## src/rtl/dunc_timing_ctrl_pkg.sv

```systemverilog
// Shared definitions for the dunc timing-and-control sequencer: opcodes,
// sequencer state encoding and default sizing.
package dunc_pkg;

  localparam int DUNC_NT_DEFAULT  = 4;
  localparam int DUNC_OPW_DEFAULT = 4;
  localparam int DUNC_CW_DEFAULT  = 16;

  localparam logic [3:0] OPC_NOP = 4'h0;
  localparam logic [3:0] OPC_LDA = 4'h1;
  localparam logic [3:0] OPC_STA = 4'h2;
  localparam logic [3:0] OPC_ADD = 4'h3;
  localparam logic [3:0] OPC_SUB = 4'h4;
  localparam logic [3:0] OPC_JMP = 4'h5;
  localparam logic [3:0] OPC_JZ  = 4'h6;
  localparam logic [3:0] OPC_HLT = 4'hF;

  typedef enum logic [1:0] {
    RUN_FETCH = 2'd0,
    RUN_EXEC  = 2'd1,
    HALT      = 2'd2
  } dunc_state_e;

  // True when at most one bit of an 8-bit (or narrower, zero-extended) vector is set.
  function automatic logic dunc_onehot0(input logic [7:0] v);
    int n;
    n = 0;
    for (int i = 0; i < 8; i++) n += int'(v[i]);
    return (n <= 1);
  endfunction

endpackage

```

## src/rtl/dunc_timing_ctrl_tring.sv

```systemverilog
// NT-bit one-hot T-state ring: rotates each clock unless held, clears to all-zero,
// and restarts at T[0] on the first unheld clock after being cleared.
module dunc_tring
  import dunc_pkg::*;
#(
  parameter int NT = DUNC_NT_DEFAULT
) (
  input  logic          CLK,
  input  logic          RESET,
  input  logic          HOLD,
  input  logic          CLEAR,
  output logic [NT-1:0] T
);

  logic [NT-1:0] t_reg;
  logic [NT-1:0] t_next;

  // An all-zero ring re-enters at T[0] through the feedback into bit 0.
  assign t_next[0] = t_reg[NT-1] | (t_reg == '0);

  genvar gi;
  generate
    for (gi = 1; gi < NT; gi++) begin : g_rot
      assign t_next[gi] = t_reg[gi-1];
    end
  endgenerate

  always_ff @(posedge CLK or negedge RESET) begin
    if (!RESET) begin
      t_reg <= NT'(1);
    end else if (CLEAR) begin
      t_reg <= '0;
    end else if (!HOLD) begin
      t_reg <= t_next;
    end
  end

  assign T = t_reg;

  a_ring_onehot0: assert property (@(posedge CLK) disable iff (!RESET)
    dunc_onehot0(8'(t_reg)));

endmodule

```

## src/rtl/dunc_timing_ctrl.sv

```systemverilog
// dunc timing-and-control sequencer: T ring, FETCH/EXECUTE phase, STA write chain,
// wait states, halt/resume and retire counter. Optional single-step: DUNC_SINGLE_STEP_EN.
module dunc_timing_ctrl
  import dunc_pkg::*;
#(
  parameter int              NT     = DUNC_NT_DEFAULT,
  parameter int              OPW    = DUNC_OPW_DEFAULT,
  parameter logic [OPW-1:0]  OP_STA = OPW'(OPC_STA),
  parameter int              CW     = DUNC_CW_DEFAULT
) (
  input  logic           CLK,
  input  logic           RESET,
`ifdef DUNC_SINGLE_STEP_EN
  input  logic           STEP,
`endif
  input  logic [OPW-1:0] OPCODE,
  input  logic           MEM_READY,
  input  logic           HALT_REQ,
  output logic [NT-1:0]  T,
  output logic           FETCH,
  output logic           EXECUTE,
  output logic           IR_LOAD,
  output logic           PC_INC,
  output logic           I_STA,
  output logic           SETWRITE,
  output logic           CLRWRITE,
  output logic           WRITE,
  output logic           DO_WRITE,
  output logic           HALTED,
  output logic [CW-1:0]  INSTR_CNT
);

  dunc_state_e   state_reg;
  logic [NT-1:0] t_vec;
  logic          t_last;
  logic          wrap;
  logic          exec_wrap;
  logic          go_halt;
  logic          leave_halt;
  logic          ring_hold;
  logic          ring_clear;
  logic          write_reg;
  logic [CW-1:0] cnt_reg;

  assign FETCH   = (state_reg == RUN_FETCH);
  assign EXECUTE = (state_reg == RUN_EXEC);
  assign HALTED  = (state_reg == HALT);

  // The ring is all-zero while halted, so t_last (and every strobe) is quiet there.
  assign t_last    = t_vec[NT-1];
  assign wrap      = t_last & MEM_READY;
  assign exec_wrap = EXECUTE & wrap;

`ifdef DUNC_SINGLE_STEP_EN
  // A stepped instruction re-enters HALT at its execute wrap regardless of HALT_REQ;
  // while the feature is present HALT is left only through a STEP rising edge.
  logic step_prev_reg;
  logic step_mode_reg;
  logic step_rise;

  assign step_rise  = STEP & ~step_prev_reg;
  assign leave_halt = HALTED & step_rise;
  assign go_halt    = exec_wrap & (HALT_REQ | step_mode_reg);

  always_ff @(posedge CLK or negedge RESET) begin
    if (!RESET) begin
      step_prev_reg <= 1'b0;
      step_mode_reg <= 1'b0;
    end else begin
      step_prev_reg <= STEP;
      if (leave_halt) begin
        step_mode_reg <= 1'b1;
      end else if (exec_wrap) begin
        step_mode_reg <= 1'b0;
      end
    end
  end
`else
  assign leave_halt = HALTED & ~HALT_REQ;
  assign go_halt    = exec_wrap & HALT_REQ;
`endif

  assign ring_hold  = t_last & ~MEM_READY;
  assign ring_clear = go_halt | (HALTED & ~leave_halt);

  dunc_tring #(
    .NT (NT)
  ) u_tring (
    .CLK   (CLK),
    .RESET (RESET),
    .HOLD  (ring_hold),
    .CLEAR (ring_clear),
    .T     (t_vec)
  );

  always_ff @(posedge CLK or negedge RESET) begin
    if (!RESET) begin
      state_reg <= RUN_FETCH;
    end else begin
      case (state_reg)
        RUN_FETCH: if (wrap) state_reg <= RUN_EXEC;
        RUN_EXEC:  if (wrap) state_reg <= go_halt ? HALT : RUN_FETCH;
        HALT:      if (leave_halt) state_reg <= RUN_FETCH;
        default:   state_reg <= RUN_FETCH;
      endcase
    end
  end

  assign T        = t_vec;
  assign IR_LOAD  = FETCH & wrap;
  assign PC_INC   = FETCH & wrap;
  assign I_STA    = EXECUTE & (OPCODE == OP_STA);
  assign SETWRITE = I_STA & t_vec[0];
  assign DO_WRITE = write_reg & t_last;
  assign CLRWRITE = write_reg & wrap;

  // Set has priority over clear on the write-pending flag.
  always_ff @(posedge CLK or negedge RESET) begin
    if (!RESET) begin
      write_reg <= 1'b0;
    end else if (SETWRITE) begin
      write_reg <= 1'b1;
    end else if (CLRWRITE) begin
      write_reg <= 1'b0;
    end
  end

  assign WRITE = write_reg;

  always_ff @(posedge CLK or negedge RESET) begin
    if (!RESET) begin
      cnt_reg <= '0;
    end else if (exec_wrap) begin
      cnt_reg <= cnt_reg + CW'(1);
    end
  end

  assign INSTR_CNT = cnt_reg;

  a_set_clr_exclusive: assert property (@(posedge CLK) disable iff (!RESET)
    !(SETWRITE && CLRWRITE));

endmodule

```

## config.mk

```make
export PLATFORM = ihp-sg13g2
export DESIGN_NAME = dunc_timing_ctrl
export DESIGN_NICKNAME = d
export VERILOG_FILES = /design/src/rtl/dunc_timing_ctrl_pkg.sv /design/src/rtl/dunc_timing_ctrl_tring.sv /design/src/rtl/dunc_timing_ctrl.sv
export SDC_FILE = /design/constraint.sdc
export NUM_CORES = 1
export LEC_CHECK = 0
export ABC_AREA = 1
export BUFFER_PORTS_ARGS = -buffer_cell sg13g2_buf_4
export CAP_MARGIN = 20
export CORE_AREA = 17 17 80 83
export CTS_BUF_LIST = sg13g2_buf_8
export CTS_CLUSTER_DIAMETER = 100
export DETAILED_ROUTE_END_ITERATION = 12
export DIE_AREA = 0 0 97 100
export PLACE_DENSITY = 0.79
export SLEW_MARGIN = 25
export SYNTH_ARGS = -nofsm -noshare
export SYNTH_HDL_FRONTEND = slang
export SYNTH_SLANG_ARGS = --single-unit
```

## constraint.sdc

```tcl
create_clock -name CLK -period 2.5 [get_ports CLK]
set_input_delay 0.375 -clock CLK [delete_from_list [all_inputs] [get_ports CLK]]
set_output_delay 0.375 -clock CLK [all_outputs]
set_load 0.01 [all_outputs]
```

## ihp-sg13g2_excerpts/config.mk

```make
# Excerpt of ihp-sg13g2/config.mk
# The design's config.mk overrides what is set with ?=.
export DONT_USE_CELLS += \
sg13g2_lgcp_1 \
sg13g2_sighold \
sg13g2_slgcp_1 \
sg13g2_dfrbp_2
export IO_PLACER_V ?= Metal2
export IO_PLACER_H ?= Metal3
export MIN_ROUTING_LAYER    ?= Metal2
export MAX_ROUTING_LAYER    ?= Metal5
```

## ihp-sg13g2_excerpts/tech.lef

```lef
# Excerpt of ihp-sg13g2/lef/sg13g2_tech.lef
LAYER Metal1
  TYPE ROUTING ;
  DIRECTION HORIZONTAL ;
  PITCH 0.42 ;
  WIDTH 0.16 ;
END Metal1
LAYER Metal2
  TYPE ROUTING ;
  DIRECTION VERTICAL ;
  PITCH 0.48 ;
  WIDTH 0.20 ;
END Metal2
LAYER Metal3
  TYPE ROUTING ;
  DIRECTION HORIZONTAL ;
  PITCH 0.42 ;
  WIDTH 0.20 ;
END Metal3
LAYER Metal4
  TYPE ROUTING ;
  DIRECTION VERTICAL ;
  PITCH 0.48 ;
  WIDTH 0.20 ;
END Metal4
LAYER Metal5
  TYPE ROUTING ;
  DIRECTION HORIZONTAL ;
  PITCH 0.42 ;
  WIDTH 0.20 ;
END Metal5
# Excerpt of ihp-sg13g2/lef/sg13g2_stdcell.lef
SITE CoreSite
  CLASS CORE ;
  SIZE 0.48 BY 3.78 ;
END CoreSite
```

## ihp-sg13g2_excerpts/setRC.tcl

```tcl
# Excerpt of ihp-sg13g2/setRC.tcl
# kohm/um and pF/um, for estimates until the routed wires are extracted.
set_layer_rc -layer Metal2 -resistance 2.53519E-03 -capacitance 1.69121E-04
set_layer_rc -layer Metal3 -resistance 1.54329E-03 -capacitance 1.82832E-04
set_layer_rc -layer Metal4 -resistance 6.31424E-04 -capacitance 1.66454E-04
set_layer_rc -layer Metal5 -resistance 6.84051E-04 -capacitance 8.57431E-05
set_wire_rc -signal -resistance 2.07259E-03 -capacitance 1.73072E-04
set_wire_rc -clock -resistance 2.48603E-03 -capacitance 1.44812E-04
```

## ihp-sg13g2_excerpts/cells.lib

```liberty
/* Parts of the Liberty data used for synthesis and timing (excerpt, values as in the source). It
   holds, for a selection of cell families, the type with the most instances after synthesis. It
   also covers part of the worst setup path after synthesis. Delay tables are given for some arcs of
   that path. The other tables are samples, cut to their first index points. Everything else is left
   out. */
/* ihp-sg13g2/lib/sg13g2_stdcell_typ_1p20V_25C.lib */
library (sg13g2_stdcell_typ_1p20V_25C) {
  delay_model : table_lookup;
  capacitive_load_unit (1,pf);
  leakage_power_unit : "1pW";
  time_unit : "1ns";
  voltage_unit : "1V";
  nom_temperature : 25;
  nom_voltage : 1.2;
  operating_conditions (sg13g2_stdcell_typ_1p20V_25C) {
    process : 1;
    temperature : 25;
    voltage : 1.2;
  }
  lu_table_template (TIMING_DELAY_7x7ds1) {
    variable_1 : input_net_transition;
    variable_2 : total_output_net_capacitance;
  }
  power_lut_template (passive_POWER_7x1ds1) {
    variable_1 : input_transition_time;
  }
  cell (sg13g2_dfrbpq_1) {
    area : 48.9888;
    cell_leakage_power : 510.516;
    pin (Q) {
      direction : "output";
      function : "IQ";
    }
    pin (CLK) {
      direction : "input";
      capacitance : 0.00276968;
      internal_power () {
        rise_power (passive_POWER_7x1ds1) {
          index_1 ("0.0186, 0.0966");
          values ( \
            "0.0110468, 0.0106605" \
          );
        }
      }
    }
    pin (D) {
      direction : "input";
      capacitance : 0.00141962;
    }
    pin (RESET_B) {
      direction : "input";
      capacitance : 0.00508666;
    }
    ff (IQ,IQN) {
      clear : "RESET_B'";
      clocked_on : "CLK";
      next_state : "D";
    }
  }
  cell (sg13g2_inv_1) {
    area : 5.4432;
    cell_leakage_power : 63.0032;
    pin (Y) {
      direction : "output";
      function : "!(A)";
      timing () {
        related_pin : "A";
        timing_sense : negative_unate;
        timing_type : combinational;
        cell_rise (TIMING_DELAY_7x7ds1) {
          index_1 ("0.0186, 0.0966, 0.174, 0.3294, 0.6408, 1.263, 2.5074");
          index_2 ("0.001, 0.0234, 0.039, 0.0648, 0.108, 0.18, 0.3");
          values ( \
            "0.0205647, 0.0848969, 0.128137, 0.199515, 0.318905, 0.518173, 0.849492", \
            "0.0398334, 0.127379, 0.172342, 0.243951, 0.363448, 0.563548, 0.894211", \
            "0.0494593, 0.16103, 0.211237, 0.285953, 0.405855, 0.604919, 0.93662", \
            "0.06145, 0.213087, 0.276414, 0.363301, 0.491278, 0.693125, 1.02497", \
            "0.0755205, 0.288689, 0.374069, 0.487653, 0.64212, 0.86334, 1.20383", \
            "0.0904964, 0.386189, 0.508826, 0.663145, 0.869187, 1.1435, 1.52963", \
            "0.103076, 0.507299, 0.680755, 0.904929, 1.19043, 1.56201, 2.05537" \
          );
        }
      }
    }
    pin (A) {
      direction : "input";
      capacitance : 0.00286745;
    }
  }
  cell (sg13g2_nand2_1) {
    area : 7.2576;
    cell_leakage_power : 81.2456;
    pin (Y) {
      direction : "output";
      function : "!(A*B)";
    }
    pin (A) {
      direction : "input";
      capacitance : 0.00288593;
    }
    pin (B) {
      direction : "input";
      capacitance : 0.00297812;
    }
  }
  cell (sg13g2_nand2b_1) {
    area : 9.072;
    pin (Y) {
      direction : "output";
      function : "!(!A_N*B)";
      timing () {
        related_pin : "A_N";
        timing_sense : positive_unate;
        timing_type : combinational;
        cell_fall (TIMING_DELAY_7x7ds1) {
          index_1 ("0.0186, 0.0966, 0.174, 0.3294, 0.6408, 1.263, 2.5074");
          index_2 ("0.001, 0.0234, 0.039, 0.0648, 0.108, 0.18, 0.3");
          values ( \
            "0.0626503, 0.158686, 0.222765, 0.32854, 0.505194, 0.799829, 1.29049", \
            "0.0948581, 0.191487, 0.25572, 0.361616, 0.538731, 0.83314, 1.32399", \
            "0.11484, 0.211766, 0.276001, 0.381948, 0.558875, 0.853438, 1.34449", \
            "0.142651, 0.240671, 0.305152, 0.411212, 0.588038, 0.882696, 1.37386", \
            "0.179495, 0.280579, 0.34457, 0.450354, 0.627321, 0.922105, 1.41301", \
            "0.224471, 0.333789, 0.397423, 0.502937, 0.67897, 0.973889, 1.46451", \
            "0.27708, 0.403655, 0.467955, 0.573956, 0.750569, 1.04411, 1.53455" \
          );
        }
      }
    }
    pin (A_N) {
      direction : "input";
      capacitance : 0.00224218;
    }
    pin (B) {
      direction : "input";
      capacitance : 0.00302537;
    }
  }
  cell (sg13g2_nor4_1) {
    area : 10.8864;
    pin (Y) {
      direction : "output";
      function : "!(A+B+C+D)";
      timing () {
        related_pin : "C";
        timing_sense : negative_unate;
        timing_type : combinational;
        cell_rise (TIMING_DELAY_7x7ds1) {
          index_1 ("0.0186, 0.0966, 0.174, 0.3294, 0.6408, 1.263, 2.5074");
          index_2 ("0.001, 0.0234, 0.039, 0.0648, 0.108, 0.18, 0.3");
          values ( \
            "0.0976314, 0.364548, 0.54786, 0.850522, 1.35733, 2.20188, 3.60953", \
            "0.121566, 0.390387, 0.574334, 0.877756, 1.38513, 2.22972, 3.63807", \
            "0.138547, 0.414868, 0.598958, 0.902999, 1.41077, 2.25563, 3.66303", \
            "0.163263, 0.464243, 0.65016, 0.954189, 1.46602, 2.3075, 3.71508", \
            "0.196513, 0.553397, 0.750414, 1.06015, 1.56927, 2.41505, 3.82401", \
            "0.248166, 0.692321, 0.918785, 1.25439, 1.78005, 2.62844, 4.03674", \
            "0.331906, 0.897811, 1.17703, 1.5711, 2.1554, 3.04668, 4.46944" \
          );
        }
      }
    }
    pin (A) {
      direction : "input";
      capacitance : 0.00298675;
    }
    pin (B) {
      direction : "input";
      capacitance : 0.003003;
    }
    pin (C) {
      direction : "input";
      capacitance : 0.00297233;
    }
    pin (D) {
      direction : "input";
      capacitance : 0.00283259;
    }
  }
}
```

### The excerpt's cells in the synthesized netlist

Cells by type:

| library cell | count | total area (um^2) |
|---|---|---|
| dfrbpq_1 | 23 | 1,126.7 |
| inv_1 | 19 | 103.4 |
| nand2_1 | 12 | 87.1 |
| nor4_1 | 1 | 10.9 |
| nand2b_1 | 1 | 9.1 |
| other types (16) | 52 | 573.3 |
| all cells | 108 | 1,910.5 |

### Worst setup path after synthesis, arc by arc

Ideal clock, no wire load.

| start of the path | value |
|---|---|
| kind | input-to-output |
| arrival at the input port | 0.3750 ns |

Arcs:

| library cell | arc | edges | input slew (ns) | load (pF) | cell delay (ns) | arrival at the output (ns) |
|---|---|---|---|---|---|---|
| nand2b_1 | A_N -> Y | fall -> fall | 0.0000 | 0.0030 | 0.0634 | 0.4384 |
| nor4_1 | C -> Y | fall -> rise | 0.0327 | 0.0129 | 0.2443 | 0.6826 |
| nand2_1 | A -> Y | rise -> fall | 0.2737 | 0.0059 | 0.1123 | 0.7949 |
| inv_1 | A -> Y | fall -> rise | 0.0872 | 0.0100 | 0.0716 | 0.8665 |

| end of the path | value |
|---|---|
| data arrival time | 0.8665 ns |
| required time | 2.1250 ns |
| slack | 1.2585 ns |

==> impl_table.tex <==
\begin{tabular}{lr}
\hline
Metric & Value \\
\hline
\multicolumn{2}{l}{\textbf{Status}} \\
Result of the run & completed \\
\multicolumn{2}{l}{\textbf{Placed design}} \\
Final weighted congestion in routability-driven placement & 0.5104 \\
Quantity of I/O buffers inserted on ports & 37 \\
HPWL reported at the end of detailed placement & 2.860 mm \\
Placed Cells & 148 \\
\multicolumn{2}{l}{\textbf{STA}} \\
Clock skew after layout & 0.002697 ns \\
Count of endpoints failing setup in the final report & 0 \\
Setup total negative slack & 0 ns \\
Setup repair after global routing missed its margin & no \\
Pins over their slew limit & 0 \\
Peak clock frequency supported by timing & 733.5 MHz \\
Least-Margin Pin Slew & 0.2317 ns \\
Final Critical Period & 1.363 ns \\
Worst slew margin relative to its limit & 90.76\% \\
Final-report hold violation count & 0 \\
Pins over their fanout limit & 0 \\
Share of the clock period used by the worst path & 54.53\% \\
\multicolumn{2}{l}{\textbf{Flow run}} \\
Count of max-cap constraint violations & 0 \\
\multicolumn{2}{l}{\textbf{CTS}} \\
Clk Latency, worst-skew pair & 0.14 ns \\
Number of buffers on the longest clock path & 2 \\
Worst-path clk slew & 0.03 ns \\
Number of buffers added for setup after CTS & 0 \\
CTS sink cnt & 23 \\
Deepest level of the CTS H-tree & 2 \\
Post-CTS Resized & 0 \\
Clock tree from TritonCTS & done \\
CTS buffer count & 5 \\
Clock root buffer & sg13g2\_buf\_8 \\
Total of hold buffers inserted after clock tree synthesis & 0 \\
\multicolumn{2}{l}{\textbf{Cells and area}} \\
Most frequent standard cell in the layout excluding fill and tap cells & sg13g2\_buf\_4 \\
Number of flip-flops under the largest register name & 16 \\
Area growth from synthesis to layout & 35.71\% \\
Share of post-route cells with drive strength above 1 & 33.77\% \\
Number of nets in the layout & 163 \\
Final Non-Filler Cells & 154 \\
Top library cells by usage in the layout, fill and taps aside & 37 x sg13g2\_buf\_4, 23 x sg13g2\_dfrbpq\_1, 20 x sg13g2\_inv\_1 \\
Post-layout utilization of the core & 68.70\% \\
Antenna cell count & 0 \\
Fillers & 173 \\
\multicolumn{2}{l}{\textbf{Floorplan}} \\
DIE WIDTH & 97 um \\
Core area & 0.003774 sq mm \\
Tap Count & 0 \\
Initial cell density of the core & 50.62\% \\
Number of rows created at floorplan & 16 \\
Vertical die dimension & 100 um \\
Number of placed I/O pins & 38 \\
Overall die area & 0.009700 sq mm \\
\multicolumn{2}{l}{\textbf{Pwr}} \\
Highest ir drop seen on vdd & 3.387 mV \\
Fraction of power consumed by combinational cells & 23.5\% \\
Standby leakage power & 0.09494 uW \\
Switching portion of total power & 22.51\% \\
Pwr per Cell Area & 444.5 mW/mm\^{}2 \\
Internal power of the cells & 892.9 uW \\
Sw Pwr & 259.5 uW \\
Sequential power share & 56.2\% \\
Part of the total power dissipated in the clock network & 20.2\% \\
\multicolumn{2}{l}{\textbf{Global route}} \\
Total congestion overflow & 0 \\
Initial antenna violation count & 0 \\
Number of global-route vias before repair & 872 \\
Wire length of the first global-routing pass & 5.623 mm \\
Pin count of the biggest net entering global routing & 9 \\
Global-route total usage across every layer & 5.650\% \\
\multicolumn{2}{l}{\textbf{Synth}} \\
Part of the Yosys area used for sequential elements & 58.98\% \\
Cell count after synthesis & 108 \\
Area fraction of the dominant cell type after synthesis & 58.98\% \\
Number of synthesized register bits & 23 \\
Largest area contributor in the synthesized netlist & sg13g2\_dfrbpq\_1 \\
Main area contributors after synthesis & sg13g2\_dfrbpq\_1 59\%, sg13g2\_xnor2\_1 6.8\%, sg13g2\_inv\_1 5.4\%, sg13g2\_nand2\_1 4.6\%, sg13g2\_nand3\_1 4.3\% \\
Yosys cell types & 21 \\
Mean instance size in the synthesized netlist & 17.69 sq um \\
Cell area after synthesis & 0.001911 sq mm \\
Count of yosys warnings during synthesis & 1 \\
Number of nets produced by synthesis & 116 \\
\multicolumn{2}{l}{\textbf{Critical path}} \\
Highest fanout seen on the critical path & 8 \\
Required time worst endpoint & 2.51 ns \\
Critical path class & input port to register \\
Critical path startpoint category & input port \\
Data arrival time of the critical path & 1.38 ns \\
CP endpoint kind & register \\
\multicolumn{2}{l}{\textbf{Route}} \\
Sum of Metal4 wire segment lengths after detailed routing & 61 um \\
Number of iterations in the first detailed-routing pass & 4 \\
Drt drc & 0 \\
Total via count after detailed routing & 820 \\
Final ANT Viol Nets & 0 \\
Wl on Metal2 & 2.086 mm \\
Via-per-instance ratio & 5.325 \\
Routed wire length on Metal3 & 1.323 mm \\
1st-iter DRT viols & 50 \\
Wirelength, routed & 3.470 mm \\
Routed wire length per instance & 22.53 um \\
\multicolumn{2}{l}{\textbf{Min path}} \\
HP Class & register to register \\
\hline
\end{tabular}
-- final cells by class --
type                       count  area (sq um)  area share [%]
clock buffer                   5         117.9           4.549
multi-input combinational     64         665.9           25.68
inverter                      20         110.7           4.269
clock inverter                 1         5.443          0.2099
sequential                    23          1127           43.46
timing repair buffer          41         566.1           21.83
-- kinds of logic (layout without fill, tap and decap cells) --
| logic type | after synthesis | in the layout | share of synthesized area (%) |
|---|---|---|---|
| DFF | 23 | 23 | 58.98 |
| xor gates and xnor gates | 13 | 13 | 9.877 |
| and+or+nand+nor | 42 | 42 | 20.61 |
| buffers and inverters | 21 | 67 | 6.173 |
| AOI/OAI and AO/OA | 9 | 9 | 4.367 |
-- power groups by stage --
stage	clock network (uW)	registers [uW]	logic (uW)
floorplan	0	655	110
global placement	0	649	268
detailed placement	0	652	276
CTS	240	649	277
global route	256	657	296
finish	233	648	271
-- metrics by stage --
| step | total power (uW) | worst slack (ns) | hold slack [ns] | area (sq um) |
|---|---|---|---|---|
| floorplan | 765.1 | 1.259 | 0.2854 | 1911 |
| global placement | 917.6 | 1.086 | 0.2736 | 2469 |
| detailed placement | 927.9 | 1.006 | 0.2767 | 2469 |
| CTS | 1166 | 1.141 | 0.2874 | 2593 |
| global route | 1209 | 1.005 | 0.3014 | 2593 |
| finish | 1153 | 1.137 | 0.2802 | 2593 |
-- metal layers --
metal   up-vias  part of all wire (%)  track usage [%]
Metal2      360                    60            16.36
Metal4        0                   1.8                0
Metal1      450                     -                -
Metal5        -                     0                0
Metal3       10                    38            7.596
-- Yosys cell counts, drive strengths merged --
| cell | instances |
|---|---|
| o21ai | 5 |
| buf | 1 |
| nor4 | 2 |
| nand4 | 1 |
| a21oi | 3 |
| xor2 | 4 |
| dfrbpq | 23 |
| nand3 | 9 |
| inv | 20 |
| nand2b | 1 |
| nor3 | 2 |
| nor2 | 8 |
| xnor2 | 9 |
| nor2b | 5 |
| a22oi | 1 |
| nand2 | 14 |
-- worst paths after layout --
check	from	to	slack, ns	cells after the start
max in group asynchronous	RESET	INSTR_CNT[13]$_DFFE_PN0P_	1.55	3
setup reg to reg	INSTR_CNT[0]$_DFFE_PN0P_	INSTR_CNT[14]$_DFFE_PN0P_	1.19	9
min in group asynchronous	RESET	INSTR_CNT[5]$_DFFE_PN0P_	0.41	1
hold reg to reg	INSTR_CNT[15]$_DFFE_PN0P_	INSTR_CNT[15]$_DFFE_PN0P_	0.28	1
setup / recovery	MEM_READY	INSTR_CNT[8]$_DFFE_PN0P_	1.14	9
hold / removal	INSTR_CNT[15]$_DFFE_PN0P_	INSTR_CNT[15]$_DFFE_PN0P_	0.28	1
-- critical path, stage by stage --
cell            delay, ns
sg13g2_buf_4         0.07
sg13g2_nand2_1       0.10
sg13g2_nor2_2        0.08
sg13g2_buf_1         0.17
sg13g2_nand3_1       0.20
sg13g2_nor2b_2       0.10
sg13g2_nand2_1       0.10
sg13g2_nor2_1        0.09
sg13g2_xnor2_1       0.10
No activity file was read; power rests on OpenSTA's default activity.
